==> src/rtl/mod_inv_seq_pkg.sv <==
// Shared constants for the sequential modular inverse: operand width, watchdog bound, state codes.
package mod_inv_seq_pkg;

  localparam int unsigned len     = 32;
  localparam int unsigned MAX_CYC = 4 * len;
  localparam int unsigned CntW    = $clog2(MAX_CYC + 1);

  localparam logic [1:0] StIdle  = 2'd0;
  localparam logic [1:0] StRun   = 2'd1;
  localparam logic [1:0] StDone  = 2'd2;
  localparam logic [1:0] StCheck = 2'd3;

  // Operands for which the iteration is undefined or cannot converge.
  function automatic logic illegal_operands(input logic [len-1:0] a, input logic [len-1:0] r);
    return (a == '0) || (a >= r) || !r[0] || (r < len'(3));
  endfunction

endpackage

==> src/rtl/mod_half.sv <==
// Modular halving: x/2 mod r for odd r, with the (x+r) sum carried in len+1 bits.
module mod_half
  import mod_inv_seq_pkg::*;
(
  input  logic [len-1:0] x,
  input  logic [len-1:0] r,
  output logic [len-1:0] y
);

  logic [len:0] sum;
  logic         unused_lsb;

  assign sum = {1'b0, x} + (x[0] ? {1'b0, r} : '0);
  assign {y, unused_lsb} = sum;

endmodule

==> src/rtl/mod_mul.sv <==
// Combinational (a*b) mod r; only built when MOD_INV_VERIFY_EN is defined.
`ifdef MOD_INV_VERIFY_EN
module mod_mul
  import mod_inv_seq_pkg::*;
(
  input  logic [len-1:0] a,
  input  logic [len-1:0] b,
  input  logic [len-1:0] r,
  output logic [len-1:0] p
);

  logic [2*len-1:0] prod;
  logic [2*len-1:0] rem;
  logic [len-1:0]   unused_hi;

  assign prod = {{len{1'b0}}, a} * {{len{1'b0}}, b};
  assign rem  = prod % {{len{1'b0}}, r};
  assign {unused_hi, p} = rem;

endmodule
`endif

==> src/rtl/mod_inv_seq.sv <==
// Sequential a^-1 mod r via binary extended Euclid, one step per clock.
// Define MOD_INV_VERIFY_EN to add a CHECK state that re-multiplies the result.
module mod_inv_seq
  import mod_inv_seq_pkg::*;
(
  input  logic           clk,
  input  logic           rst,
  input  logic           in_valid,
  output logic           in_ready,
  input  logic [len-1:0] a,
  input  logic [len-1:0] r,
  output logic           out_valid,
  input  logic           out_ready,
  output logic [len-1:0] c,
  output logic           err
);

  logic [1:0]      state_q, state_d;
  logic [len-1:0]  r_q, r_d, u_q, u_d, v_q, v_d;
  logic [len-1:0]  x1_q, x1_d, x2_q, x2_d, c_q, c_d;
  logic            err_q, err_d;
  logic [CntW-1:0] cnt_q, cnt_d;
  logic [len-1:0]  x1_half, x2_half, x1_sub, x2_sub;

  mod_half u_half_x1 (.x(x1_q), .r(r_q), .y(x1_half));
  mod_half u_half_x2 (.x(x2_q), .r(r_q), .y(x2_half));

  // Wrap-around arithmetic is exact here: the true difference always lies in [0, r-1].
  assign x1_sub = x1_q - x2_q + ((x1_q >= x2_q) ? '0 : r_q);
  assign x2_sub = x2_q - x1_q + ((x2_q >= x1_q) ? '0 : r_q);

`ifdef MOD_INV_VERIFY_EN
  logic [len-1:0] a_q, a_d, prod;
  localparam logic [1:0] StSuccess = StCheck;
  mod_mul u_mul (.a(c_q), .b(a_q), .r(r_q), .p(prod));
`else
  localparam logic [1:0] StSuccess = StDone;
`endif

  always_comb begin
    state_d = state_q;
    r_d     = r_q;
    u_d     = u_q;
    v_d     = v_q;
    x1_d    = x1_q;
    x2_d    = x2_q;
    c_d     = c_q;
    err_d   = err_q;
    cnt_d   = cnt_q;
`ifdef MOD_INV_VERIFY_EN
    a_d     = a_q;
`endif
    case (state_q)
      StIdle: begin
        if (in_valid) begin
`ifdef MOD_INV_VERIFY_EN
          a_d = a;
`endif
          r_d   = r;
          c_d   = '0;
          if (illegal_operands(a, r)) begin
            err_d   = 1'b1;
            state_d = StDone;
          end else begin
            err_d   = 1'b0;
            u_d     = a;
            v_d     = r;
            x1_d    = len'(1);
            x2_d    = '0;
            cnt_d   = '0;
            state_d = StRun;
          end
        end
      end
      StRun: begin
        cnt_d = cnt_q + CntW'(1);
        if (u_q == len'(1)) begin
          c_d     = x1_q;
          state_d = StSuccess;
        end else if (v_q == len'(1)) begin
          c_d     = x2_q;
          state_d = StSuccess;
        end else if ((u_q == '0) || (v_q == '0) || (cnt_q == CntW'(MAX_CYC))) begin
          err_d   = 1'b1;
          c_d     = '0;
          state_d = StDone;
        end else if (!u_q[0]) begin
          u_d  = u_q >> 1;
          x1_d = x1_half;
        end else if (!v_q[0]) begin
          v_d  = v_q >> 1;
          x2_d = x2_half;
        end else if (u_q >= v_q) begin
          u_d  = u_q - v_q;
          x1_d = x1_sub;
        end else begin
          v_d  = v_q - u_q;
          x2_d = x2_sub;
        end
      end
      StDone: begin
        if (out_ready) state_d = StIdle;
      end
`ifdef MOD_INV_VERIFY_EN
      StCheck: begin
        if (prod != len'(1)) begin
          err_d = 1'b1;
          c_d   = '0;
        end
        state_d = StDone;
      end
`endif
      default: state_d = StIdle;
    endcase
  end

  always_ff @(posedge clk or posedge rst) begin
    if (rst) begin
      state_q <= StIdle;
      r_q     <= '0;
      u_q     <= '0;
      v_q     <= '0;
      x1_q    <= '0;
      x2_q    <= '0;
      c_q     <= '0;
      err_q   <= 1'b0;
      cnt_q   <= '0;
`ifdef MOD_INV_VERIFY_EN
      a_q     <= '0;
`endif
    end else begin
      state_q <= state_d;
      r_q     <= r_d;
      u_q     <= u_d;
      v_q     <= v_d;
      x1_q    <= x1_d;
      x2_q    <= x2_d;
      c_q     <= c_d;
      err_q   <= err_d;
      cnt_q   <= cnt_d;
`ifdef MOD_INV_VERIFY_EN
      a_q     <= a_d;
`endif
    end
  end

  assign in_ready  = (state_q == StIdle);
  assign out_valid = (state_q == StDone);
  assign c         = c_q;
  assign err       = err_q;

endmodule

==> config.mk <==
export PLATFORM = ihp-sg13g2
export DESIGN_NAME = mod_inv_seq
export DESIGN_NICKNAME = d
export VERILOG_FILES = /design/src/rtl/mod_inv_seq_pkg.sv /design/src/rtl/mod_half.sv /design/src/rtl/mod_mul.sv /design/src/rtl/mod_inv_seq.sv
export SDC_FILE = /design/constraint.sdc
export NUM_CORES = 1
export LEC_CHECK = 0
export BUFFER_PORTS_ARGS = -buffer_cell sg13g2_buf_2
export CAP_MARGIN = 20
export CORE_UTILIZATION = 60
export DETAILED_ROUTE_END_ITERATION = 8
export GPL_ROUTABILITY_DRIVEN = 1
export PLACE_DENSITY = 0.75
export REMOVE_ABC_BUFFERS = 1
export SKIP_LAST_GASP = 1
export SYNTH_ARGS = -nofsm -noshare
export SYNTH_HDL_FRONTEND = slang
export SYNTH_HIERARCHICAL = 1
export SYNTH_SLANG_ARGS = --single-unit
export TNS_END_PERCENT = 10
==> constraint.sdc <==
create_clock -name clk -period 11.9 [get_ports clk]
set_input_delay 1.785 -clock clk [delete_from_list [all_inputs] [get_ports clk]]
set_output_delay 1.785 -clock clk [all_outputs]
set_load 0.01 [all_outputs]
Word-level counts from Yosys, hierarchy flattened --
Cells that the tools add are included.
Word-level totals: bits in registers 203, input bits 68, output and inout port bits 35, logic and storage cells 123
Operators by class: add/subtract/negate cells 9, $lt $le $gt $ge 5, equality and inequality tests 17, muxes and demuxes 61, reduce and logical (&&, ||, !) cells 20
Operator list (count):
- 2-to-1 mux 32 bit | 40
- case mux 32 bit (2 select lines) | 5
- >= comparator 32 bit | 4
- subtractor 32 bit | 4
- logical NOT 32 bit | 3
- adder 32 x 33 -> 33 bit | 2
- adder 32 bit | 2
- == test 32 x 1 -> 1 bit, second input constant | 2
- < comparator 32 x 2 -> 1 bit, second input constant | 1
- 2-to-1 mux 8 bit | 2
- case mux 8 bit (2 select lines) | 1
- AND reduction 8 bit | 2
- != test 2 bit, second input constant | 7
- 2-to-1 mux 2 bit | 6
- != test 3 bit, second input constant | 3
- AND reduction 3 bit | 3
- adder 8 x 1 -> 8 bit, second input constant | 1
- == test 8 bit, second input constant | 1
- AND reduction 7 bit | 1
- case mux 2 bit (3 select lines) | 1
- AND reduction 6 bit | 1
- logical OR 1 bit | 5
- 2-to-1 mux 1 bit | 5
- AND reduction 5 bit | 1
- 9 further kinds | 9

Depth between registers and ports, before layout --
Gate-level depths: netlist of the first run.
depth in word-level cells 10, gate-level depth with buffers 32, mapped depth without buffers 21

Cells and area by module --
Netlist of the first run, hierarchy kept.
Modules (own cells, without submodules):
- mod_inv_seq | times used 1, cells each 3565, area each 41695.7 µm², seq. area each 9944.7 µm²
- mod_half | times used 2, cells each 538, area each 5233.4 µm², seq. area each 0.0 µm²

Worst setup path after synthesis of the first run --
Ideal clock, no wire load.
path kind input -> register, start point in a[0], end point reg v_q[29], setup time 0.122 ns, data arrival time 3.725 ns, required time 11.778 ns, path slack 8.053 ns, cell stages on the path 22, path buffers 3, path through nand2b_1 -> a221oi_1 -> a221oi_1 -> o21ai_1 -> o21ai_1 -> a221oi_1 -> o21ai_1 -> o21ai_1 -> a221oi_1 -> nor3_1 -> o21ai_1 -> or2_1 -> nand2b_1 -> and2_1 -> buf_2 -> nand2b_1 -> a21o_1 -> buf_4 -> nand2b_1 -> buf_2 -> or4_1 -> nand4_1
On the way: cells in the longest elaborated chain, start to end 6, elaborated cells on any way between the ends 7, classes of those cells order compare (1); eq/ne (1); reduce/logical (5)
Ends and longest elaborated chain:
- from (decl) | line mod_inv_seq.sv:10 | input logic [len-1:0] a,
- >= comparator 32 bit / logical NOT 32 bit (equally long branches) | line mod_inv_seq_pkg.sv:15 | return (a == '0) || (a >= r) || !r[0] || (r < len'(3));
- logical OR 1 bit * (3 in series) | line mod_inv_seq_pkg.sv:15
- != test 2 bit (no source line) *
- AND reduction 8 bit (no source line) *
- to (signal assigned) | line mod_inv_seq.sv:135 | v_q <= v_d;
- to (decl) | line mod_inv_seq.sv:19 | logic [len-1:0] r_q, r_d, u_q, u_d, v_q, v_d;
Mark *: on every way between the ends. The rest lies on a longest branch, timed or not. A chain may end at the register's enable or synchronous reset.

Worst setup path after layout of the first run --
start point reg x1_q[29], end point reg x2_q[31]
On the way: cells in the longest elaborated chain, start to end 10, elaborated cells on any way between the ends 11, classes of those cells add/sub (2); order compare (1); mux (8)
Ends and longest elaborated chain:
- from (decl) | line mod_inv_seq.sv:20 | logic [len-1:0] x1_q, x1_d, x2_q, x2_d, c_q, c_d;
- from (signal assigned) | line mod_inv_seq.sv:123 | x1_q <= '0;
- from (signal assigned) | line mod_inv_seq.sv:136 | x1_q <= x1_d;
- >= comparator 32 bit | line mod_inv_seq.sv:30 | assign x2_sub = x2_q - x1_q + ((x2_q >= x1_q) ? '0 : r_q);
- 2-to-1 mux 32 bit | line mod_inv_seq.sv:30
- adder 32 bit * | line mod_inv_seq.sv:30
- 2-to-1 mux 32 bit * | line mod_inv_seq.sv:93 | end else if (u_q >= v_q) begin
- 2-to-1 mux 32 bit * | line mod_inv_seq.sv:90 | end else if (!v_q[0]) begin
- 2-to-1 mux 32 bit * | line mod_inv_seq.sv:87 | end else if (!u_q[0]) begin
- 2-to-1 mux 32 bit * | line mod_inv_seq.sv:83 | end else if ((u_q == '0) || (v_q == '0) || (cnt_q == CntW'(MAX_CYC))) begin
- 2-to-1 mux 32 bit * | line mod_inv_seq.sv:80 | end else if (v_q == len'(1)) begin
- 2-to-1 mux 32 bit * | line mod_inv_seq.sv:77 | if (u_q == len'(1)) begin
- case mux 32 bit (2 select lines) * | line mod_inv_seq.sv:53 | case (state_q)
- to (signal assigned) | line mod_inv_seq.sv:124 | x2_q <= '0;
- to (signal assigned) | line mod_inv_seq.sv:137 | x2_q <= x2_d;
- to (decl) | line mod_inv_seq.sv:20
Mark *: on every way between the ends. The rest lies on a longest branch, timed or not. The select of a mux whose other input is x is not followed.

==> results.yml, run 1 <==
critical_path:
  crit_arrival_ns: 5.39
  path_delay_family: "compound AO/OA/AOI/OAI gates"
  crit_fanout: 8
  start_kind: "register"
  cpPeakStageDelay_ns: 0.44
  crit_chain: "xnor2_1, nand4_1, nor4_2, inv_1, a21oi_1, nor2_1, buf_1, a22oi_1, nand2b_1, a221oi_1, o21ai_1, o21ai_1, or4_1, nand3_1, a221oi_1, a21o_1, nand2_1, a21o_1, a221oi_1, xnor2_1, o21ai_1"
  cp.required_ns: 12.02
  cp_slowest_cell: "nor4_2"
  path_class: "register to register"
  crit_buf_inv: 2
  end_kind: "register"
layout:
  drive_gt1_share_pct: 3.660
  n_antenna_cell: 0
  nets: 4766
  final_core_util_pct: 62.26
  syn_to_final_growth_pct: 2.205
routing:
  wl_metal3_um: 62520
  viasPerCell: 7.172
  drtIter0Drc: 3620
  drc: 0
  vias: 33700
  firstDrtPassIters: 6
  routed-wl-metal4_um: 13210
  ant_nets: 0
  routedWlPerCell_um: 29.35
  wirelength_um: 137900
  metal2_length_um: 61650
sta:
  max_freq_mhz: 190.0
  fin_crit_sh_pct: 44.23
  setup_violations: 0
  timing.final.hold_violations: 0
  drv_slew: 0
  worst_slew_pin_slew_ns: 0.6482
  drv_fanout: 0
  layout_min_cycle_time_ns: 5.263
  fin_ws_ns: 6.637
  grt_setup_unrepaired: "no"
  max_slew_margin_pct: 74.15
  finalClockSkew_ns: 0.01099
  tns_ns: 0
clock_network:
  root_buffer: "buf_16"
  cts_resized: 0
  cts_max_path_buffers: 3
  insertion_delay_ns: 0.27
  cts_tree: "built"
  cts_inserted_buffers: 31
  numClockSinks: 203
  postCtsSetupBuffers: 0
  clkTransAtPathRegs_ns: 0.03
  cts_hold_buffers: 0
  htree_num_levels: 2
floorplanning:
  core_um2: 85640
  io_pins: 103
  initial_core_util_pct: 60.92
  design.die.area_um2: 108800
  rows: 77
  n_tap_cell: 0
  fp.dieW_um: 329.9
  fp.dieH_um: 329.9
synth:
  yosysMostFrequentCell: "o21ai_1"
  yosysWarnings: 5
  yosys.area.top_type_share_pct: 19.06
  synthDistinctLibCells: 38
  synth_area_um2: 52170
  synth_cells: 4641
  synthTopCellsByArea: "dfrbpq_1 (19%), o21ai_1 (10%), xnor2_1 (8.0%)"
  synth_top_cell_by_area: "dfrbpq_1"
  synth_top_cells_by_count: "o21ai_1 (576), nand2_1 (424), buf_1 (399)"
  ys_seq_area_share_pct: 19.06
  ys_ff_latch: 203
  avgSynthCellArea_um2: 11.24
  synth_ff_type: "dfrbpq_1"
status:
  status: "completed"
global_routing:
  use_metal4_pct: 1.001
  grt_busiest_layer: "Metal2"
  grt_first_pass_wirelength_um: 209300
  antenna_found_initial: 0
  grt_use_metal2_pct: 38.27
  grt_max_degree: 9
  track_usage_pct: 16.09
  grt_pass1_vias: 30700
  gr-usage-metal3_pct: 26.05
  grt-ovfl-total: 0
place:
  routabilityCongestion: 0.5535
  dp_hpwl_um: 112000
  io_buffers: 102
  pre_cts_ws_ns: 6.714
hold_path:
  hp-class: "register to register"
job:
  maxCapViolCount: 0
-- state kept, by name, summed over array words and instances, names as in the netlist --
| signal | flops |
|---|---|
| u_q | 32 |
| state_q | 2 |
| c | 32 |
| x1_q | 32 |
| v_q | 32 |
| cnt_q | 8 |
| err | 1 |
| x2_q | 32 |
| r_q | 32 |
-- cells in the final DEF, fill, tap and decap left out, drive strengths merged --
master / synthesis / final
or3: 18 / 18
nor2b: 164 / 164
dfrbpq: 203 / 203
and2: 99 / 99
nand2: 426 / 426
a221oi: 146 / 146
xor2: 86 / 86
mux2: 33 / 33
and3: 29 / 29
nand4: 62 / 62
o21ai: 576 / 576
a22oi: 185 / 185
or2: 69 / 69
inv: 275 / 275
and4: 15 / 15
nor4: 63 / 63
a21oi: 360 / 360
nand3b: 21 / 21
or4: 11 / 11
nand3: 126 / 126
xnor2: 289 / 289
a21o: 105 / 105
nor2: 385 / 385
buf: 556 / 614
nand2b: 152 / 152
nor3: 187 / 187
-- area by class of cell --
class / count / area, µm²
multi-input combinational: 3607 / 35940
clock buffer: 34 / 1542
sequential: 203 / 9945
fill: 5004 / 32320
inverter: 275 / 1497
timing repair buffer: 580 / 4394
-- final timing paths --
path                                      start              endpoint  slack (ns)  depth (start not counted)
hold reg to reg                 err$_DFFE_PP0P_       err$_DFFE_PP0P_        0.28                          2
min in group asynchronous                   rst   v_q[19]$_DFFE_PP0P_        1.85                          2
hold / removal                  err$_DFFE_PP0P_       err$_DFFE_PP0P_        0.28                          2
setup / recovery           x1_q[29]$_DFFE_PP0P_  x2_q[31]$_DFFE_PP0P_        6.64                         21
setup reg to reg           x1_q[29]$_DFFE_PP0P_  x2_q[31]$_DFFE_PP0P_        6.64                         21
max in group asynchronous                   rst  x2_q[10]$_DFFE_PP0P_        8.47                          8
-- kinds of logic (layout without fill, tap and decap cells) --
group	Yosys count	count (layout)	share of synthesized area (%)
flip-flops	203	203	19.06
buffers and inverters	831	889	12.05
AND/OR/NAND/NOR	1827	1827	30.46
AO/OA/AOI/OAI	1372	1372	26.85
multiplexers	33	33	1.148
XOR/XNOR	375	375	10.44
-- stage by stage --
stage | hold WS [ns] | instances | cell area [µm²]
3_5_place_dp | 0.2784 | 4665 | 51780
6_report | 0.2813 | 4699 | 53320
3_3_place_gp | 0.2818 | 4665 | 51780
5_1_grt | 0.3125 | 4699 | 53320
2_1_floorplan | 0.2809 | 4085 | 47380
4_1_cts | 0.2856 | 4699 | 53320
-- tightest hold or removal path, stage by stage (launching register included) --
cell and delay [ns]:
dfrbpq_1 0.18, a21oi_1 0.04, nor2_1 0.03
-- per-layer routing --
| layer | share of wire, % | vias up |
|---|---|---|
| Metal1 | - | 16120 |
| Metal2 | 45 | 15570 |
| Metal3 | 45 | 1969 |
| Metal4 | 9.6 | 44 |
| Metal5 | 0.39 | - |
Power of run 1 is left out: the tool's default activity adds up to more than one toggle a clock period on the data nets, which glitch-free logic cannot reach.
==> run 2, diff against run 1 <==
==> constraint.sdc (replaced) <==
create_clock -name clk -period 5.1 [get_ports clk]
set_input_delay 0.765 -clock clk [delete_from_list [all_inputs] [get_ports clk]]
set_output_delay 0.765 -clock clk [all_outputs]
set_load 0.01 [all_outputs]
==> results.yml, run 2 (same netlist as run 1, synthesis figures left out) <==
sta:
  drv_slew: 0
  layout_min_cycle_time_ns: 4.803
  drv_fanout: 0
  timing.final.hold_violations: 0
  worst_slew_pin_slew_ns: 0.7259
  finalClockSkew_ns: 0.01512
  max_slew_margin_pct: 71.05
  grt_setup_unrepaired: "no"
  setup_violations: 0
  max_freq_mhz: 208.2
  fin_crit_sh_pct: 94.19
global_routing:
  track_usage_pct: 15.89
  grt_first_pass_wirelength_um: 207700
  antenna_found_initial: 1
  grt_pass1_vias: 30910
  grt-ovfl-total: 0
  grt_max_degree: 9
floorplanning:
  design.die.area_um2: 108800
  fp.dieW_um: 329.9
  n_tap_cell: 0
  rows: 77
  io_pins: 103
  fp.dieH_um: 329.9
  core_um2: 85640
  initial_core_util_pct: 60.92
critical_path:
  path_class: "register to register"
  start_kind: "register"
  end_kind: "register"
  crit_fanout: 8
  crit_arrival_ns: 4.93
  cp.required_ns: 5.22
clock_network:
  cts_inserted_buffers: 31
  insertion_delay_ns: 0.27
  clkTransAtPathRegs_ns: 0.03
  cts_max_path_buffers: 3
  root_buffer: "buf_16"
  cts_hold_buffers: 0
  numClockSinks: 203
  htree_num_levels: 2
  cts_tree: "built"
routing:
  ant_nets: 0
  viasPerCell: 7.093
  vias: 33710
  drtIter0Drc: 2931
  firstDrtPassIters: 5
  wirelength_um: 136400
  drc: 0
  routedWlPerCell_um: 28.69
hold_path:
  hp-class: "register to register"
layout:
  drive_gt1_share_pct: 3.872
  syn_to_final_growth_pct: 3.026
  n_antenna_cell: 0
  final_common_cell: "o21ai_1"
  nets: 4819
  final_cell_mix: "o21ai_1 (576), buf_1 (519), nand2_1 (424)"
  multi_input_area_um2: 35940
  fin_area_um2: 53750
  fill_cells: 4938
  regArea_um2: 9945
place:
  routabilityCongestion: 0.5513
  io_buffers: 102
  placed_area_um2: 52150
  dp_hpwl_um: 110700
status:
  status: "completed"
job:
  maxCapViolCount: 0
-- run 2: cell count changes in the layout (fill, tap and decap cells not counted), sizes merged --
cell	previous run	this run
buf	614	667
-- run 2: timing repair --
action / in CTS / in global routing
setup endpoints to repair: 0 / 8
resized for setup: 0 / 0
setup buffers: 0 / 8
-- run 2: critical path, stage by stage (launching register included) --
cell and delay, ns:
dfrbpq_1 0.25, buf_1 0.18, xnor2_1 0.30, nand2_1 0.13, nor4_2 0.27, nand4_1 0.36
nand2_2 0.11, a21oi_2 0.07, buf_1 0.21, o21ai_1 0.21, a22oi_1 0.11, xor2_1 0.15
o21ai_1 0.12, a221oi_1 0.40, nor4_2 0.15, or3_1 0.22, a221oi_1 0.28, o21ai_1 0.34
a21oi_2 0.19, nor3_1 0.10, nor4_2 0.17, xnor2_1 0.13, nand4_1 0.13, o21ai_1 0.08
-- run 2: layout make-up --
cell class / instances / share of cell area, %
Multi-Input combinational cell: 3607 / 66.87
Sequential cell: 203 / 18.50
Timing Repair Buffer: 633 / 8.973
Clock buffer: 34 / 2.869
Inverter: 275 / 2.785
-- run 2: stage by stage --
| step | hold slack (ns) | worst slack (ns) | utilization, % | TNS (ns) | instances |
|---|---|---|---|---|---|
| floorplan | 0.2809 | -1.803 | - | -101.70 | 4085 |
| global placement | 0.2792 | 0.3259 | 60.89 | 0 | 4710 |
| CTS | 0.2866 | 0.1778 | 62.69 | 0 | 4744 |
| detailed placement | 0.2789 | 0.1941 | 60.89 | 0 | 4710 |
| global route | 0.3041 | 0.02516 | 62.76 | 0 | 4752 |
| finish | 0.2834 | 0.2966 | 62.76 | 0 | 4752 |
-- run 2: final timing paths --
path / slack, ns / endpoint / start / cells past startpoint
max: 0.30 / x1_q[31]$_DFFE_PP0P_ / x2_q[15]$_DFFE_PP0P_ / 23
min: 0.28 / err$_DFFE_PP0P_ / err$_DFFE_PP0P_ / 2
max reg2reg: 0.30 / x1_q[31]$_DFFE_PP0P_ / x2_q[15]$_DFFE_PP0P_ / 23
min reg2reg: 0.28 / err$_DFFE_PP0P_ / err$_DFFE_PP0P_ / 2
max in group asynchronous: 2.87 / c[19]$_DFFE_PP0P_ / rst / 7
min in group asynchronous: 0.97 / u_q[19]$_DFFE_PP0P_ / rst / 2
-- run 2: routing by layer --
metal / track usage, % / wire (µm)
Metal2: 37.19 / 60720
Metal3: 26.44 / 63400
Metal4: 0.8181 / 11880
Metal5: 0.06034 / 359
Power of run 2 is left out for the same reason.
